===== src/rtl/apb_master_if.sv =====
// ---------------------------------------------------------------------------
// apb_master_if
//
// Purpose: bundles the command/response handshake and the APB bus signals
// of apb_master into one interface.
//
// Widths come from defines.h (DATA_WIDTH, ADDR_WIDTH); when those macros are
// not supplied by the build they default to 32 here.
//
// Modports:
//   master : view of apb_master (accepts commands, returns responses,
//            drives PSELx/PENABLE/PWRITE/PADDR/PWDATA/PSTRB, samples
//            PRDATA/PREADY/PSLVERR)
//   slave  : view of the environment (command source, response sink and
//            APB completer)
//
// Signals:
//   cmd_valid/cmd_ready, cmd_write, cmd_addr, cmd_wdata, cmd_strb
//   rsp_valid/rsp_ready, rsp_rdata, rsp_err
//   PSELx, PENABLE, PWRITE, PADDR, PWDATA, PSTRB, PRDATA, PREADY, PSLVERR
// ---------------------------------------------------------------------------
`ifndef DATA_WIDTH
`define DATA_WIDTH 32
`endif
`ifndef ADDR_WIDTH
`define ADDR_WIDTH 32
`endif

interface apb_master_if #(
    parameter int DATA_WIDTH = `DATA_WIDTH,
    parameter int ADDR_WIDTH = `ADDR_WIDTH
);
    localparam int STRB_WIDTH = DATA_WIDTH / 8;

    logic                  cmd_valid;
    logic                  cmd_ready;
    logic                  cmd_write;
    logic [ADDR_WIDTH-1:0] cmd_addr;
    logic [DATA_WIDTH-1:0] cmd_wdata;
    logic [STRB_WIDTH-1:0] cmd_strb;

    logic                  rsp_valid;
    logic                  rsp_ready;
    logic [DATA_WIDTH-1:0] rsp_rdata;
    logic                  rsp_err;

    logic                  PSELx;
    logic                  PENABLE;
    logic                  PWRITE;
    logic [ADDR_WIDTH-1:0] PADDR;
    logic [DATA_WIDTH-1:0] PWDATA;
    logic [STRB_WIDTH-1:0] PSTRB;
    logic [DATA_WIDTH-1:0] PRDATA;
    logic                  PREADY;
    logic                  PSLVERR;

    modport master (
        input  cmd_valid, cmd_write, cmd_addr, cmd_wdata, cmd_strb,
        output cmd_ready,
        output rsp_valid, rsp_rdata, rsp_err,
        input  rsp_ready,
        output PSELx, PENABLE, PWRITE, PADDR, PWDATA, PSTRB,
        input  PRDATA, PREADY, PSLVERR
    );

    modport slave (
        output cmd_valid, cmd_write, cmd_addr, cmd_wdata, cmd_strb,
        input  cmd_ready,
        input  rsp_valid, rsp_rdata, rsp_err,
        output rsp_ready,
        input  PSELx, PENABLE, PWRITE, PADDR, PWDATA, PSTRB,
        output PRDATA, PREADY, PSLVERR
    );
endinterface


===== src/rtl/apb_master.sv =====
// ---------------------------------------------------------------------------
// apb_master
//
// Purpose: turns single commands into APB transfers. One command is in
// flight at a time: IDLE accepts it, SETUP and ACCESS run the APB phases,
// RESP holds the result until the consumer takes it. Every output is a
// flop, so each output's next value is derived from the next state.
//
// Ports:
//   PCLK     in   clock, all state changes on the rising edge
//   PRESETn  in   asynchronous active-low reset
//   bus      apb_master_if.master: command/response handshakes + APB bus
//
// Parameters:
//   DATA_WIDTH, ADDR_WIDTH  default from defines.h macros (32 if absent)
//   TIMEOUT_CYCLES          ACCESS wait limit, only used with the watchdog
//
// Optional feature: define APB_TIMEOUT_EN to enable the ACCESS-phase
// watchdog. Without it ACCESS waits for PREADY indefinitely.
// ---------------------------------------------------------------------------
`ifndef DATA_WIDTH
`define DATA_WIDTH 32
`endif
`ifndef ADDR_WIDTH
`define ADDR_WIDTH 32
`endif

module apb_master #(
    parameter int DATA_WIDTH     = `DATA_WIDTH,
    parameter int ADDR_WIDTH     = `ADDR_WIDTH,
    parameter int TIMEOUT_CYCLES = 16
) (
    input logic          PCLK,
    input logic          PRESETn,
    apb_master_if.master bus
);
    localparam int STRB_WIDTH = DATA_WIDTH / 8;

    typedef enum logic [1:0] {IDLE, SETUP, ACCESS, RESP} state_t;

    state_t                state;
    state_t                next_state;

    logic                  cmd_ready_q, cmd_ready_d;
    logic                  psel_q, psel_d;
    logic                  penable_q, penable_d;
    logic                  pwrite_q, pwrite_d;
    logic [ADDR_WIDTH-1:0] paddr_q, paddr_d;
    logic [DATA_WIDTH-1:0] pwdata_q, pwdata_d;
    logic [STRB_WIDTH-1:0] pstrb_q, pstrb_d;
    logic                  rsp_valid_q, rsp_valid_d;
    logic [DATA_WIDTH-1:0] rsp_rdata_q, rsp_rdata_d;
    logic                  rsp_err_q, rsp_err_d;

    logic                  cmd_accept;
    logic                  xfer_done;
    logic                  timeout_hit;

    // cmd_ready is itself a flop, so it stays low for the first IDLE cycle
    // after reset; accepting only on the registered value keeps the
    // handshake consistent with what the requester sees.
    assign cmd_accept = (state == IDLE) && cmd_ready_q && bus.cmd_valid;
    assign xfer_done  = (state == ACCESS) && bus.PREADY;

`ifdef APB_TIMEOUT_EN
    localparam int CNT_WIDTH = $clog2(TIMEOUT_CYCLES + 1);

    logic [CNT_WIDTH-1:0] wait_cnt;

    // Counts consecutive ACCESS cycles without PREADY; it sits at zero in
    // every other state so each ACCESS phase starts from a clean count.
    always_ff @(posedge PCLK or negedge PRESETn) begin
        if (!PRESETn) begin
            wait_cnt <= '0;
        end else if (state != ACCESS) begin
            wait_cnt <= '0;
        end else if (!bus.PREADY) begin
            wait_cnt <= wait_cnt + 1'b1;
        end
    end

    // PREADY on the final counted cycle completes the transfer normally.
    assign timeout_hit = (state == ACCESS) && !bus.PREADY &&
                         (wait_cnt == CNT_WIDTH'(TIMEOUT_CYCLES - 1));
`else
    localparam int timeout_cycles_unused = TIMEOUT_CYCLES;

    assign timeout_hit = 1'b0;
`endif

    // State and output flops. Reset clears everything, which also drops
    // any transfer in progress without producing a response.
    always_ff @(posedge PCLK or negedge PRESETn) begin
        if (!PRESETn) begin
            state       <= IDLE;
            cmd_ready_q <= 1'b0;
            psel_q      <= 1'b0;
            penable_q   <= 1'b0;
            pwrite_q    <= 1'b0;
            paddr_q     <= '0;
            pwdata_q    <= '0;
            pstrb_q     <= '0;
            rsp_valid_q <= 1'b0;
            rsp_rdata_q <= '0;
            rsp_err_q   <= 1'b0;
        end else begin
            state       <= next_state;
            cmd_ready_q <= cmd_ready_d;
            psel_q      <= psel_d;
            penable_q   <= penable_d;
            pwrite_q    <= pwrite_d;
            paddr_q     <= paddr_d;
            pwdata_q    <= pwdata_d;
            pstrb_q     <= pstrb_d;
            rsp_valid_q <= rsp_valid_d;
            rsp_rdata_q <= rsp_rdata_d;
            rsp_err_q   <= rsp_err_d;
        end
    end

    // Transfer sequencing: SETUP always lasts one cycle, ACCESS ends on
    // PREADY (or the watchdog), RESP ends on the response handshake.
    always_comb begin
        next_state = state;
        unique case (state)
            IDLE:    if (cmd_accept) next_state = SETUP;
            SETUP:   next_state = ACCESS;
            ACCESS:  if (xfer_done || timeout_hit) next_state = RESP;
            RESP:    if (bus.rsp_ready) next_state = IDLE;
            default: next_state = IDLE;
        endcase
    end

    // Next values of the registered outputs. Control bits follow the state
    // being entered; address/data are loaded once at acceptance and then
    // held. Reads carry zero write data and strobes.
    always_comb begin
        cmd_ready_d = (next_state == IDLE);
        psel_d      = (next_state == SETUP) || (next_state == ACCESS);
        penable_d   = (next_state == ACCESS);
        rsp_valid_d = (next_state == RESP);
        pwrite_d    = pwrite_q;
        paddr_d     = paddr_q;
        pwdata_d    = pwdata_q;
        pstrb_d     = pstrb_q;
        rsp_rdata_d = rsp_rdata_q;
        rsp_err_d   = rsp_err_q;

        if (cmd_accept) begin
            pwrite_d = bus.cmd_write;
            paddr_d  = bus.cmd_addr;
            pwdata_d = bus.cmd_write ? bus.cmd_wdata : '0;
            pstrb_d  = bus.cmd_write ? bus.cmd_strb : '0;
        end

        if (xfer_done) begin
            rsp_rdata_d = pwrite_q ? '0 : bus.PRDATA;
            rsp_err_d   = bus.PSLVERR;
        end else if (timeout_hit) begin
            rsp_rdata_d = '0;
            rsp_err_d   = 1'b1;
        end
    end

    assign bus.cmd_ready = cmd_ready_q;
    assign bus.PSELx     = psel_q;
    assign bus.PENABLE   = penable_q;
    assign bus.PWRITE    = pwrite_q;
    assign bus.PADDR     = paddr_q;
    assign bus.PWDATA    = pwdata_q;
    assign bus.PSTRB     = pstrb_q;
    assign bus.rsp_valid = rsp_valid_q;
    assign bus.rsp_rdata = rsp_rdata_q;
    assign bus.rsp_err   = rsp_err_q;

endmodule


===== src/flat_wrapper.sv =====
// flat-port wrapper written by rule: the top's interface ports become plain ports
module apb_master_flat 
#(
    parameter int DATA_WIDTH     = `DATA_WIDTH,
    parameter int ADDR_WIDTH     = `ADDR_WIDTH,
    parameter int TIMEOUT_CYCLES = 16
)
  (PCLK, PRESETn, bus_cmd_valid, bus_cmd_write, bus_cmd_addr, bus_cmd_wdata, bus_cmd_strb, bus_cmd_ready, bus_rsp_valid, bus_rsp_rdata, bus_rsp_err, bus_rsp_ready, bus_PSELx, bus_PENABLE, bus_PWRITE, bus_PADDR, bus_PWDATA, bus_PSTRB, bus_PRDATA, bus_PREADY, bus_PSLVERR);
  apb_master_if #(.DATA_WIDTH(DATA_WIDTH), .ADDR_WIDTH(ADDR_WIDTH)) bus_i ();
  input logic PCLK;
  input logic PRESETn;
  input wire logic [$bits(bus_i.cmd_valid)-1:0] bus_cmd_valid;
  input wire logic [$bits(bus_i.cmd_write)-1:0] bus_cmd_write;
  input wire logic [$bits(bus_i.cmd_addr)-1:0] bus_cmd_addr;
  input wire logic [$bits(bus_i.cmd_wdata)-1:0] bus_cmd_wdata;
  input wire logic [$bits(bus_i.cmd_strb)-1:0] bus_cmd_strb;
  output wire logic [$bits(bus_i.cmd_ready)-1:0] bus_cmd_ready;
  output wire logic [$bits(bus_i.rsp_valid)-1:0] bus_rsp_valid;
  output wire logic [$bits(bus_i.rsp_rdata)-1:0] bus_rsp_rdata;
  output wire logic [$bits(bus_i.rsp_err)-1:0] bus_rsp_err;
  input wire logic [$bits(bus_i.rsp_ready)-1:0] bus_rsp_ready;
  output wire logic [$bits(bus_i.PSELx)-1:0] bus_PSELx;
  output wire logic [$bits(bus_i.PENABLE)-1:0] bus_PENABLE;
  output wire logic [$bits(bus_i.PWRITE)-1:0] bus_PWRITE;
  output wire logic [$bits(bus_i.PADDR)-1:0] bus_PADDR;
  output wire logic [$bits(bus_i.PWDATA)-1:0] bus_PWDATA;
  output wire logic [$bits(bus_i.PSTRB)-1:0] bus_PSTRB;
  input wire logic [$bits(bus_i.PRDATA)-1:0] bus_PRDATA;
  input wire logic [$bits(bus_i.PREADY)-1:0] bus_PREADY;
  input wire logic [$bits(bus_i.PSLVERR)-1:0] bus_PSLVERR;
  assign bus_i.cmd_valid = bus_cmd_valid;
  assign bus_i.cmd_write = bus_cmd_write;
  assign bus_i.cmd_addr = bus_cmd_addr;
  assign bus_i.cmd_wdata = bus_cmd_wdata;
  assign bus_i.cmd_strb = bus_cmd_strb;
  assign bus_cmd_ready = bus_i.cmd_ready;
  assign bus_rsp_valid = bus_i.rsp_valid;
  assign bus_rsp_rdata = bus_i.rsp_rdata;
  assign bus_rsp_err = bus_i.rsp_err;
  assign bus_i.rsp_ready = bus_rsp_ready;
  assign bus_PSELx = bus_i.PSELx;
  assign bus_PENABLE = bus_i.PENABLE;
  assign bus_PWRITE = bus_i.PWRITE;
  assign bus_PADDR = bus_i.PADDR;
  assign bus_PWDATA = bus_i.PWDATA;
  assign bus_PSTRB = bus_i.PSTRB;
  assign bus_i.PRDATA = bus_PRDATA;
  assign bus_i.PREADY = bus_PREADY;
  assign bus_i.PSLVERR = bus_PSLVERR;
  apb_master #(.DATA_WIDTH(DATA_WIDTH), .ADDR_WIDTH(ADDR_WIDTH), .TIMEOUT_CYCLES(TIMEOUT_CYCLES)) u_core (.PCLK(PCLK), .PRESETn(PRESETn), .bus(bus_i));
endmodule

===== config.mk =====
export PLATFORM = ihp-sg13g2
export DESIGN_NAME = apb_master_flat
export DESIGN_NICKNAME = d
export VERILOG_FILES = /design/src/rtl/apb_master_if.sv /design/src/rtl/apb_master.sv /design/src/flat_wrapper.sv
export SDC_FILE = /design/constraint.sdc
export NUM_CORES = 1
export LEC_CHECK = 0
export BUFFER_PORTS_ARGS = -buffer_cell sg13g2_buf_2
export CORE_ASPECT_RATIO = 1.4
export CORE_UTILIZATION = 52
export DETAILED_ROUTE_END_ITERATION = 8
export PLACE_DENSITY = 0.94
export SKIP_CTS_REPAIR_TIMING = 1
export SLEW_MARGIN = 20
export SYNTH_ARGS = -nofsm -noshare
export SYNTH_HDL_FRONTEND = slang
export SYNTH_SLANG_ARGS = --single-unit

===== constraint.sdc =====
create_clock -name PCLK -period 2.6 [get_ports PCLK]
set_clock_uncertainty 0.15 [all_clocks]
set_input_delay 0.26 -clock PCLK [delete_from_list [all_inputs] [get_ports PCLK]]
set_output_delay 0.26 -clock PCLK [all_outputs]
set_load 0.01 [all_outputs]

# --- Yosys cells after proc, flatten, opt, wreduce, memory -nomap -nowiden ---
# Index checks and enable logic that the tools add are counted.
totals:
  output_inout_bits: 106
  reg_bits: 108
  in_bits: 107
  wordCells: 32
classes:
  n_reduce_logical: 6
  n_eq_ne: 6
  n_mux: 9
op_table:
  columns: ["op", "n"]
  rows:
  - ["$mux 32", 3]
  - ["$eq 2x2->1 const B", 4]
  - ["$pmux 2 s4", 1]
  - ["$mux 2", 3]
  - ["$eq 2x1->1 const B", 2]
  - ["$logic_not 2->1", 2]
  - ["$mux 4", 1]
  - ["$logic_and 1x1->1", 3]
  - ["$logic_or 1x1->1", 1]
  - ["$mux 1", 1]

# --- Depth between registers and ports, before layout ---
# Gate-level depths: netlist of the first run.
depth:
  ltp_word: 7
  depth_mapped: 5
  depth_no_buf: 3

# --- Least setup slack after synthesis of the first run ---
# No wires, ideal clock.
synth_path:
  kind: "flip-flop to flip-flop"
  startpoint: "reg u_core.state[0]"
  endpoint: "reg u_core.paddr_q[1], in the netlist u_core.bus.PADDR[1]"
  period_less_slack_ns: 1.053
  setup_ns: 0.123
  required_ns: 2.327
  stages_incl_launch_ff: 6
  path_buffers: 2
  setup_slack_ns: 1.547
  t_arrival_ns: 0.780
  path_cell_list: "dfrbpq_1 > nor2_2 > and3_1 > buf_8 > buf_8 > mux2_2"
synth_via:
  elab_chain_cells: 3
synth_rtl:
  columns: ["element", "line", "text"]
  rows:
  - ["start, declared", "apb_master.sv:41", "state_t state;"]
  - ["start signal, assigned", "apb_master.sv:107", "state <= next_state;"]
  - ["$logic_not 2->1", "apb_master.sv:62", "assign cmd_accept = (state == IDLE) && cmd_ready_q && bus.cmd_valid;"]
  - ["$logic_and 1x1->1 (2 in series)", "apb_master.sv:62", null]
  - ["end signal, assigned", "apb_master.sv:112", "paddr_q <= paddr_d;"]
  - ["end, declared", "apb_master.sv:48", "logic [ADDR_WIDTH-1:0] paddr_q, paddr_d;"]
# No other way between the ends.
# A chain may end at the register's enable or synchronous reset.

# --- Worst setup path after layout of the first run ---
layout_path:
  startpoint: "reg u_core.state[0]"
  endpoint: "reg u_core.paddr_q[3], in the netlist u_core.bus.PADDR[3]"
# The elaborated chain is that of the path after synthesis.

==> flow_metrics.env, run 1 <==
export IMPL_status="finished, violations left"
export IMPL_failed_checks="max-fanout violations"
export IMPL_crit_path_frequent_cell="sg13g2_buf_1"
export IMPL_routed_wirelength_mm=21.3
export IMPL_yosys_warning_total=1
export IMPL_chipHeight_microns=184
export IMPL_drt_pass1_iter_count=5
export IMPL_postSynthRegisterBits=108
export IMPL_die_area_sq_mm=0.0260
export IMPL_netlist_instances=347
export IMPL_post_synth_net_total=454
export IMPL_drv_fanout=1
export IMPL_first_global_vias=3522
export IMPL_port_buffers=212
export IMPL_post_synth_instance_area_sq_mm=0.00824
export IMPL_io_pin_count=213
export IMPL_number_of_distinct_library_cells_after_synthesis=18
export IMPL_floorplan_initialDensity=0.527
export IMPL_yosys_mux_area_fraction=0.167
export IMPL_metal3_routed_wirelength_mm=7.85
export IMPL_switching_share=0.227
export IMPL_critPathMaxFanout=8
export IMPL_cts_htree_levels=4
export IMPL_chipWidth_microns=141
export IMPL_post_synth_and_or_nand_nor_area_fraction=0.114
export IMPL_layout_drive_gt1_share=0.432
export IMPL_place_gp_congestion=0.582
export IMPL_synth_common_cells="108 x sg13g2_dfrbpq_1, 50 x sg13g2_mux2_2, 37 x sg13g2_and2_1"
export IMPL_netlist_top_cells_area="sg13g2_dfrbpq_1 64%, sg13g2_mux2_2 12%, sg13g2_mux2_1 4.6%, sg13g2_and2_1 4.1%, sg13g2_nand2b_1 3.7%"
export IMPL_drcViolationCount=0
export IMPL_fill_cell_total_of_the_finished_layout=574
export IMPL_synth_compound_area_frac=0.0390
export IMPL_drt_antenna_violating_nets=0
export IMPL_synth_comb_area_leader="multiplexers"
export IMPL_maxSlewHeadroom=0.893
export IMPL_num_nets_final=756
export IMPL_wire_length_of_the_first_global_routing_pass_mm=27.0
export IMPL_internal_power_mw=5.18
export IMPL_synthFlopType="sg13g2_dfrbpq_1"
export IMPL_total_leakage_power_nw=367
export IMPL_grt_antenna_before_repair=0
export IMPL_critical_path_slowest_cell="sg13g2_buf_1"
export IMPL_core_area_sq_mm=0.0156
export IMPL_pwr_share_clk=0.208
export IMPL_leading_cell_type_by_number_of_instances_after_synthesis="sg13g2_dfrbpq_1"
export IMPL_maxCapViolations=0
export IMPL_avgRoutedWirePerCell_microns=32.7
export IMPL_seqPwrFrac=0.535
export IMPL_rsz_0062_raised_after_global_routing="no"
export IMPL_track_usage=0.0955
export IMPL_finalHoldViolCount=0
export IMPL_maximum_number_of_pins_on_one_net_before_global_route_repair=17
export IMPL_setup_viol=0
export IMPL_wl_metal2_mm=12.4
export IMPL_critical_path_startpoint_type="flip-flop"
export IMPL_power_switching_mw=1.52
export IMPL_final_core_util=0.750
export IMPL_syn2layout_area_growth_pct=42.2
export IMPL_n_antenna_cell=0
export IMPL_clk_root_buffer_cell="sg13g2_buf_8"
export IMPL_synth_area_per_cell_sq_um=23.8
export IMPL_row_count=39
export IMPL_cts_buffers=17
export IMPL_min_path_type="in2reg"
export IMPL_worstSetupEndpointType="flip-flop"
export IMPL_power_frac_comb=0.258
export IMPL_via_count=3769
export IMPL_ir_drop_mv=17.0
export IMPL_critPathArrivalTime_ps=1710
export IMPL_detail_route_iter0_violations=290
export IMPL_crit_type="reg2reg"
export IMPL_post_place_cells=585
export IMPL_route_metal4_wl_microns=959
export IMPL_regArea_sq_mm=0.00529
export IMPL_cts_sink_count=108
export IMPL_seq_area_frac_synth=0.642
export IMPL_layout_min_cycle_time_ps=1690
export IMPL_hpwl_detailed_mm=15.3
export IMPL_globalRoute_totalOverflow=0
export IMPL_achievable_frequency_ghz=0.591
export IMPL_multi_input_comb_area_sq_mm=0.00264
export IMPL_insertion_delay_of_the_later_clocked_pin_in_the_worst_skew_pair_ps=290
export IMPL_viasPerCell=5.79
export IMPL_synth_top_cell_area_share=0.642
export IMPL_number_of_max_slew_violations_in_the_final_report=0
export IMPL_cts_tree="done"
export IMPL_fin_setup_tns_ps=0
export IMPL_clockBufferDepth=2
export IMPL_tightestPinTransition_ps=267
export IMPL_max_stage_delay_ps=250
export IMPL_tap_cells=0
export IMPL_cp_cell_sequence="nor2_2 -> and3_1 -> buf_1 -> buf_1 -> buf_1 -> mux2_2"
export IMPL_timing_final_crit_share=0.650
export IMPL_p_total_mw=6.70
export IMPL_cp_required_ps=2620
export IMPL_worst_setup_hold_path_clk_slew_ps=30
export IMPL_yosys_area_share_xor_xnor=0
export IMPL_synth_top_cell_by_area="sg13g2_dfrbpq_1"
export IMPL_finalNonFillerCells=651
export IMPL_power_per_cell_area_mw_per_mm2=572
power by group through the flow:
stage	Combinational, mW	Sequential (mW)	Clock, mW
after floorplan	0.713	3.67	0
after global placement	1.59	3.56	0
after detailed placement	1.65	3.59	0
after CTS	1.66	3.57	1.39
after global routing	1.85	3.65	1.47
final	1.73	3.58	1.39
sequential cells by signal (all words and copies together) (netlist names):
name	flops
u_core.bus.rsp_rdata	32
u_core.bus.PENABLE	1
u_core.bus.rsp_err	1
u_core.bus.PWRITE	1
u_core.bus.PWDATA	32
u_core.bus.PSELx	1
u_core.bus.PADDR	32
u_core.bus.PSTRB	4
u_core.bus.rsp_valid	1
u_core.bus.cmd_ready	1
u_core.state	2
metal layers:
layer / GRT usage / share of wire
Metal2: 0.266 / 0.58
Metal4: 0 / 0.045
Metal3: 0.131 / 0.37
Metal5: 0 / 0.0011
logic make-up (layout without fill, tap and decap cells):
group	after synthesis	count (layout)
AND/OR/NAND/NOR	109	109
flip-flops	108	108
multiplexers	71	71
AO/OA/AOI/OAI	35	35
buffers and inverters	24	328
layout by cell type (no fill, tap or decap):
cell type             count
sg13g2_nand2_1           32
sg13g2_buf_16            16
sg13g2_or2_1              1
sg13g2_mux2_1            21
sg13g2_and2_1            37
sg13g2_nor2_2             1
sg13g2_nand3b_1           1
sg13g2_inv_1              6
sg13g2_buf_1             47
sg13g2_dfrbpq_1         108
sg13g2_nand3_1            1
sg13g2_buf_2            213
sg13g2_and3_1             1
sg13g2_mux2_2            50
sg13g2_nor2b_1            1
sg13g2_dlygate4sd3_1     45
sg13g2_buf_8              1
sg13g2_o21ai_1           34
sg13g2_nand2b_1          34
sg13g2_a21o_1             1
worst max-delay path, delay by kind of cell (launching register included):
family	cells	cell delay, ps
multiplexers	1	220
flip-flops	1	220
buffers and inverters	3	690
AND/OR/NAND/NOR	2	280
worst paths after layout:
path                                                 startpoint                              endpoint  slack (ps)  cells after the start
max reg2reg                           u_core.state[0]$_DFF_PN0_       u_core.bus.PADDR[3]$_DFFE_PN0P_         910                      6
min                                               bus_PRDATA[7]   u_core.bus.rsp_rdata[7]$_DFFE_PN0P_           7                      3
max in group asynchronous                               PRESETn  u_core.bus.rsp_rdata[31]$_DFFE_PN0P_        1500                      4
min in group asynchronous                               PRESETn     u_core.bus.PWDATA[12]$_DFFE_PN0P_         180                      2
min reg2reg                u_core.bus.rsp_rdata[12]$_DFFE_PN0P_  u_core.bus.rsp_rdata[12]$_DFFE_PN0P_         140                      2
max                                   u_core.state[0]$_DFF_PN0_       u_core.bus.PADDR[3]$_DFFE_PN0P_         910                      6
area by class of cell:
type,count,area share
inverters,2,0.000929
clock inverters,4,0.00186
flip-flops and latches,108,0.451
clock buffers,17,0.0639
multi-input cells,215,0.225
repair buffers,305,0.257
per-stage QoR:
stage                     instance area, sq um  worst slack (ps)  hold WS (ps)
after floorplan                           8240              1550           137
after global placement                   10200              1030           122
after detailed placement                 10200               946           126
after CTS                                11000               928         -25.9
after global routing                     11700               801          1.15
final                                    11700               909          7.22
No activity file was read; power rests on OpenSTA's default activity.
==> run 2, diff against run 1 <==
--- a/config.mk
+++ b/config.mk
@@ -5,11 +5,12 @@
 export SDC_FILE = /design/constraint.sdc
 export NUM_CORES = 1
 export LEC_CHECK = 0
+export ABC_AREA = 1
 export BUFFER_PORTS_ARGS = -buffer_cell sg13g2_buf_2
 export CORE_ASPECT_RATIO = 1.4
-export CORE_UTILIZATION = 52
+export CORE_UTILIZATION = 48
 export DETAILED_ROUTE_END_ITERATION = 8
-export PLACE_DENSITY = 0.94
+export PLACE_DENSITY = 0.88
 export SKIP_CTS_REPAIR_TIMING = 1
 export SLEW_MARGIN = 20
 export SYNTH_ARGS = -nofsm -noshare
==> constraint.sdc (replaced) <==
create_clock -name PCLK -period 1.61 [get_ports PCLK]
set_clock_uncertainty 0.15 [all_clocks]
set_input_delay 0.161 -clock PCLK [delete_from_list [all_inputs] [get_ports PCLK]]
set_output_delay 0.161 -clock PCLK [all_outputs]
set_load 0.01 [all_outputs]
==> flow_metrics.env, run 2 <==
export IMPL_chipHeight_microns=189
export IMPL_avgRoutedWirePerCell_microns=28.6
export IMPL_cts_tree="done"
export IMPL_cts_htree_levels=4
export IMPL_wire_length_of_the_first_global_routing_pass_mm=28.2
export IMPL_leading_cell_type_by_number_of_instances_after_synthesis="sg13g2_nand2_1"
export IMPL_crit_start="u_core.state[0]$_DFF_PN0_"
export IMPL_number_of_distinct_library_cells_after_synthesis=12
export IMPL_maxCapViolations=0
export IMPL_floorplan_initialDensity=0.491
export IMPL_fill_cell_total_of_the_finished_layout=594
export IMPL_switching_share=0.250
export IMPL_tap_cells=0
export IMPL_metal3_routed_wirelength_mm=8.36
export IMPL_achievable_frequency_ghz=0.771
export IMPL_postSynthRegisterBits=108
export IMPL_drt_pass1_iter_count=5
export IMPL_worstSetupEndpointType="flip-flop"
export IMPL_die_area_sq_mm=0.0273
export IMPL_maximum_number_of_pins_on_one_net_before_global_route_repair=17
export IMPL_port_buffers=212
export IMPL_tightestPinTransition_ps=274
export IMPL_finalNonFillerCells=836
export IMPL_yosys_area_share_xor_xnor=0
export IMPL_critPathArrivalTime_ps=1310
export IMPL_synth_common_cells="180 x sg13g2_nand2_1, 108 x sg13g2_dfrbpq_1, 67 x sg13g2_o21ai_1"
export IMPL_final_core_util=0.771
export IMPL_power_switching_mw=2.75
export IMPL_post_place_cells=711
export IMPL_track_usage=0.0925
export IMPL_timing_final_crit_share=0.805
export IMPL_total_leakage_power_nw=374
export IMPL_crit_type="reg2reg"
export IMPL_layout_drive_gt1_share=0.313
export IMPL_row_count=40
export IMPL_crit_family="buffers and inverters"
export IMPL_drcViolationCount=0
export IMPL_viasPerCell=5.63
export IMPL_cp_required_ps=1630
export IMPL_post_synth_instance_area_sq_mm=0.00808
export IMPL_netlist_instances=459
export IMPL_critical_path_startpoint_type="flip-flop"
export IMPL_cp_cell_sequence="nor2_2 -> nand2_1 -> buf_1 -> buf_1 -> buf_1 -> nand2_1 -> nand2_1"
export IMPL_via_count=4704
export IMPL_max_stage_delay_ps=210
export IMPL_num_nets_final=941
export IMPL_synth_top_cell_area_share=0.654
export IMPL_synth_comb_area_leader="simple AND/OR/NAND/NOR gates"
export IMPL_ir_drop_mv=22.0
export IMPL_first_global_vias=3998
export IMPL_n_antenna_cell=0
export IMPL_cts_sink_count=108
export IMPL_synth_compound_area_frac=0.0752
export IMPL_seqPwrFrac=0.544
export IMPL_number_of_max_slew_violations_in_the_final_report=0
export IMPL_rsz_0062_raised_after_global_routing="no"
export IMPL_syn2layout_area_growth_pct=57.0
export IMPL_power_per_cell_area_mw_per_mm2=864
export IMPL_critical_path_slowest_cell="sg13g2_dfrbpq_1"
export IMPL_post_synth_net_total=566
export IMPL_critPathMaxFanout=8
export IMPL_fin_setup_tns_ps=0
export IMPL_synth_top_cell_by_area="sg13g2_dfrbpq_1"
export IMPL_drv_fanout=1
export IMPL_layout_cells_most_common="sg13g2_buf_2"
export IMPL_hpwl_detailed_mm=15.7
export IMPL_routed_wirelength_mm=23.9
export IMPL_finalHoldViolCount=0
export IMPL_io_pin_count=213
export IMPL_power_frac_comb=0.252
export IMPL_place_gp_congestion=0.580
export IMPL_clk_root_buffer_cell="sg13g2_buf_8"
export IMPL_maxSlewHeadroom=0.891
export IMPL_status="finished, violations left"
export IMPL_globalRoute_totalOverflow=0
export IMPL_yosys_warning_total=1
export IMPL_grt_antenna_before_repair=0
export IMPL_mostFrequentLayoutCells="213 x sg13g2_buf_2, 180 x sg13g2_nand2_1, 108 x sg13g2_dfrbpq_1, 104 x sg13g2_dlygate4sd3_1, 67 x sg13g2_o21ai_1"
export IMPL_detail_route_iter0_violations=454
export IMPL_layout_min_cycle_time_ps=1300
export IMPL_core_area_sq_mm=0.0165
export IMPL_setup_viol=0
export IMPL_netlist_top_cells_area="sg13g2_dfrbpq_1 65%, sg13g2_nand2_1 16%, sg13g2_o21ai_1 7.5%, sg13g2_nand2_2 4.0%, sg13g2_inv_1 2.7%"
export IMPL_internal_power_mw=8.23
export IMPL_worst_r2r_startpoint="u_core.state[0]$_DFF_PN0_"
export IMPL_pwr_share_clk=0.205
export IMPL_cts_buffers=17
export IMPL_wl_metal2_mm=13.8
export IMPL_synth_area_per_cell_sq_um=17.6
export IMPL_insertion_delay_of_the_later_clocked_pin_in_the_worst_skew_pair_ps=290
export IMPL_min_path_type="in2reg"
export IMPL_yosys_mux_area_fraction=0
export IMPL_hp_start="bus_PREADY"
export IMPL_worst_setup_hold_path_clk_slew_ps=30
export IMPL_post_synth_and_or_nand_nor_area_fraction=0.211
export IMPL_route_metal4_wl_mm=1.65
export IMPL_failed_checks="max-fanout violations"
export IMPL_clockBufferDepth=2
export IMPL_synthFlopType="sg13g2_dfrbpq_1"
export IMPL_cp_buffers_inverters=3
export IMPL_seq_area_frac_synth=0.654
export IMPL_drt_antenna_violating_nets=0
export IMPL_chipWidth_microns=145
## run 2: changes by cell type after synthesis, sizes merged, moves of 3 or more
cell,change
buf,+4
nand2b,-34
mux2,-71
nand2,+178
o21ai,+33
nand3,+3
and2,-37
nor2,+3
inv,+38
## run 2: cell type report
type	instances	area, sq um	share of cell area
flip-flops and latches	108	5290	0.417
clock inverters	4	21.8	0.00172
repair buffers	382	4100	0.323
clock buffers	17	749	0.0590
multi-input cells	285	2310	0.182
inverters	40	218	0.0172
## run 2: tightest hold or removal path: cells and delay by family
family                 cells  cell delay, ps
buffers and inverters      1              60
AO/OA/AOI/OAI              1             100
AND/OR/NAND/NOR            1             120
## run 2: layer usage
metal   track usage  vias to the layer above  part of all wire
Metal2        0.251                     2226              0.58
Metal3        0.132                      213              0.35
Metal1            -                     2263                 -
Metal4      0.00285                        2             0.069
Metal5            0                        -            0.0013
## run 2: worst paths after layout
path | end | slack (ps) | cells past startpoint
hold reg to reg | u_core.bus.rsp_rdata[3]$_DFFE_PN0P_ | 140 | 2
min in group asynchronous | u_core.bus.PWDATA[17]$_DFFE_PN0P_ | 340 | 2
max in group asynchronous | u_core.bus.PENABLE$_DFF_PN0_ | 500 | 4
hold / removal | u_core.bus.rsp_rdata[5]$_DFFE_PN0P_ | 40 | 3
setup reg to reg | u_core.bus.PWDATA[23]$_DFFE_PN0P_ | 310 | 7
setup / recovery | u_core.bus.PWDATA[23]$_DFFE_PN0P_ | 310 | 7
## run 2: stage by stage
step           hold slack [ps]  area (sq um)  setup WS [ps]  total power [mW]
2_1_floorplan              102          8080            578              6.95
3_3_place_gp               126         10200            365              8.35
6_report                  36.8         12700            314              11.0
4_1_cts                   -138         11000            329              10.7
3_5_place_dp               130         10200            333              8.47
5_1_grt                   54.6         12700            216              11.4
## run 2: logic make-up after synthesis
logic type | Yosys count
compound gates | 67
simple gates | 218
buf+inv | 66
flops | 108
## run 2: power groups by stage
stage | sequential, mW | clock [mW] | combinational, mW
after floorplan | 6.11 | 0 | 0.839
after global placement | 5.92 | 0 | 2.43
after detailed placement | 5.95 | 0 | 2.52
after CTS | 5.93 | 2.26 | 2.53
after global routing | 6.06 | 2.36 | 3.02
final | 5.97 | 2.25 | 2.76
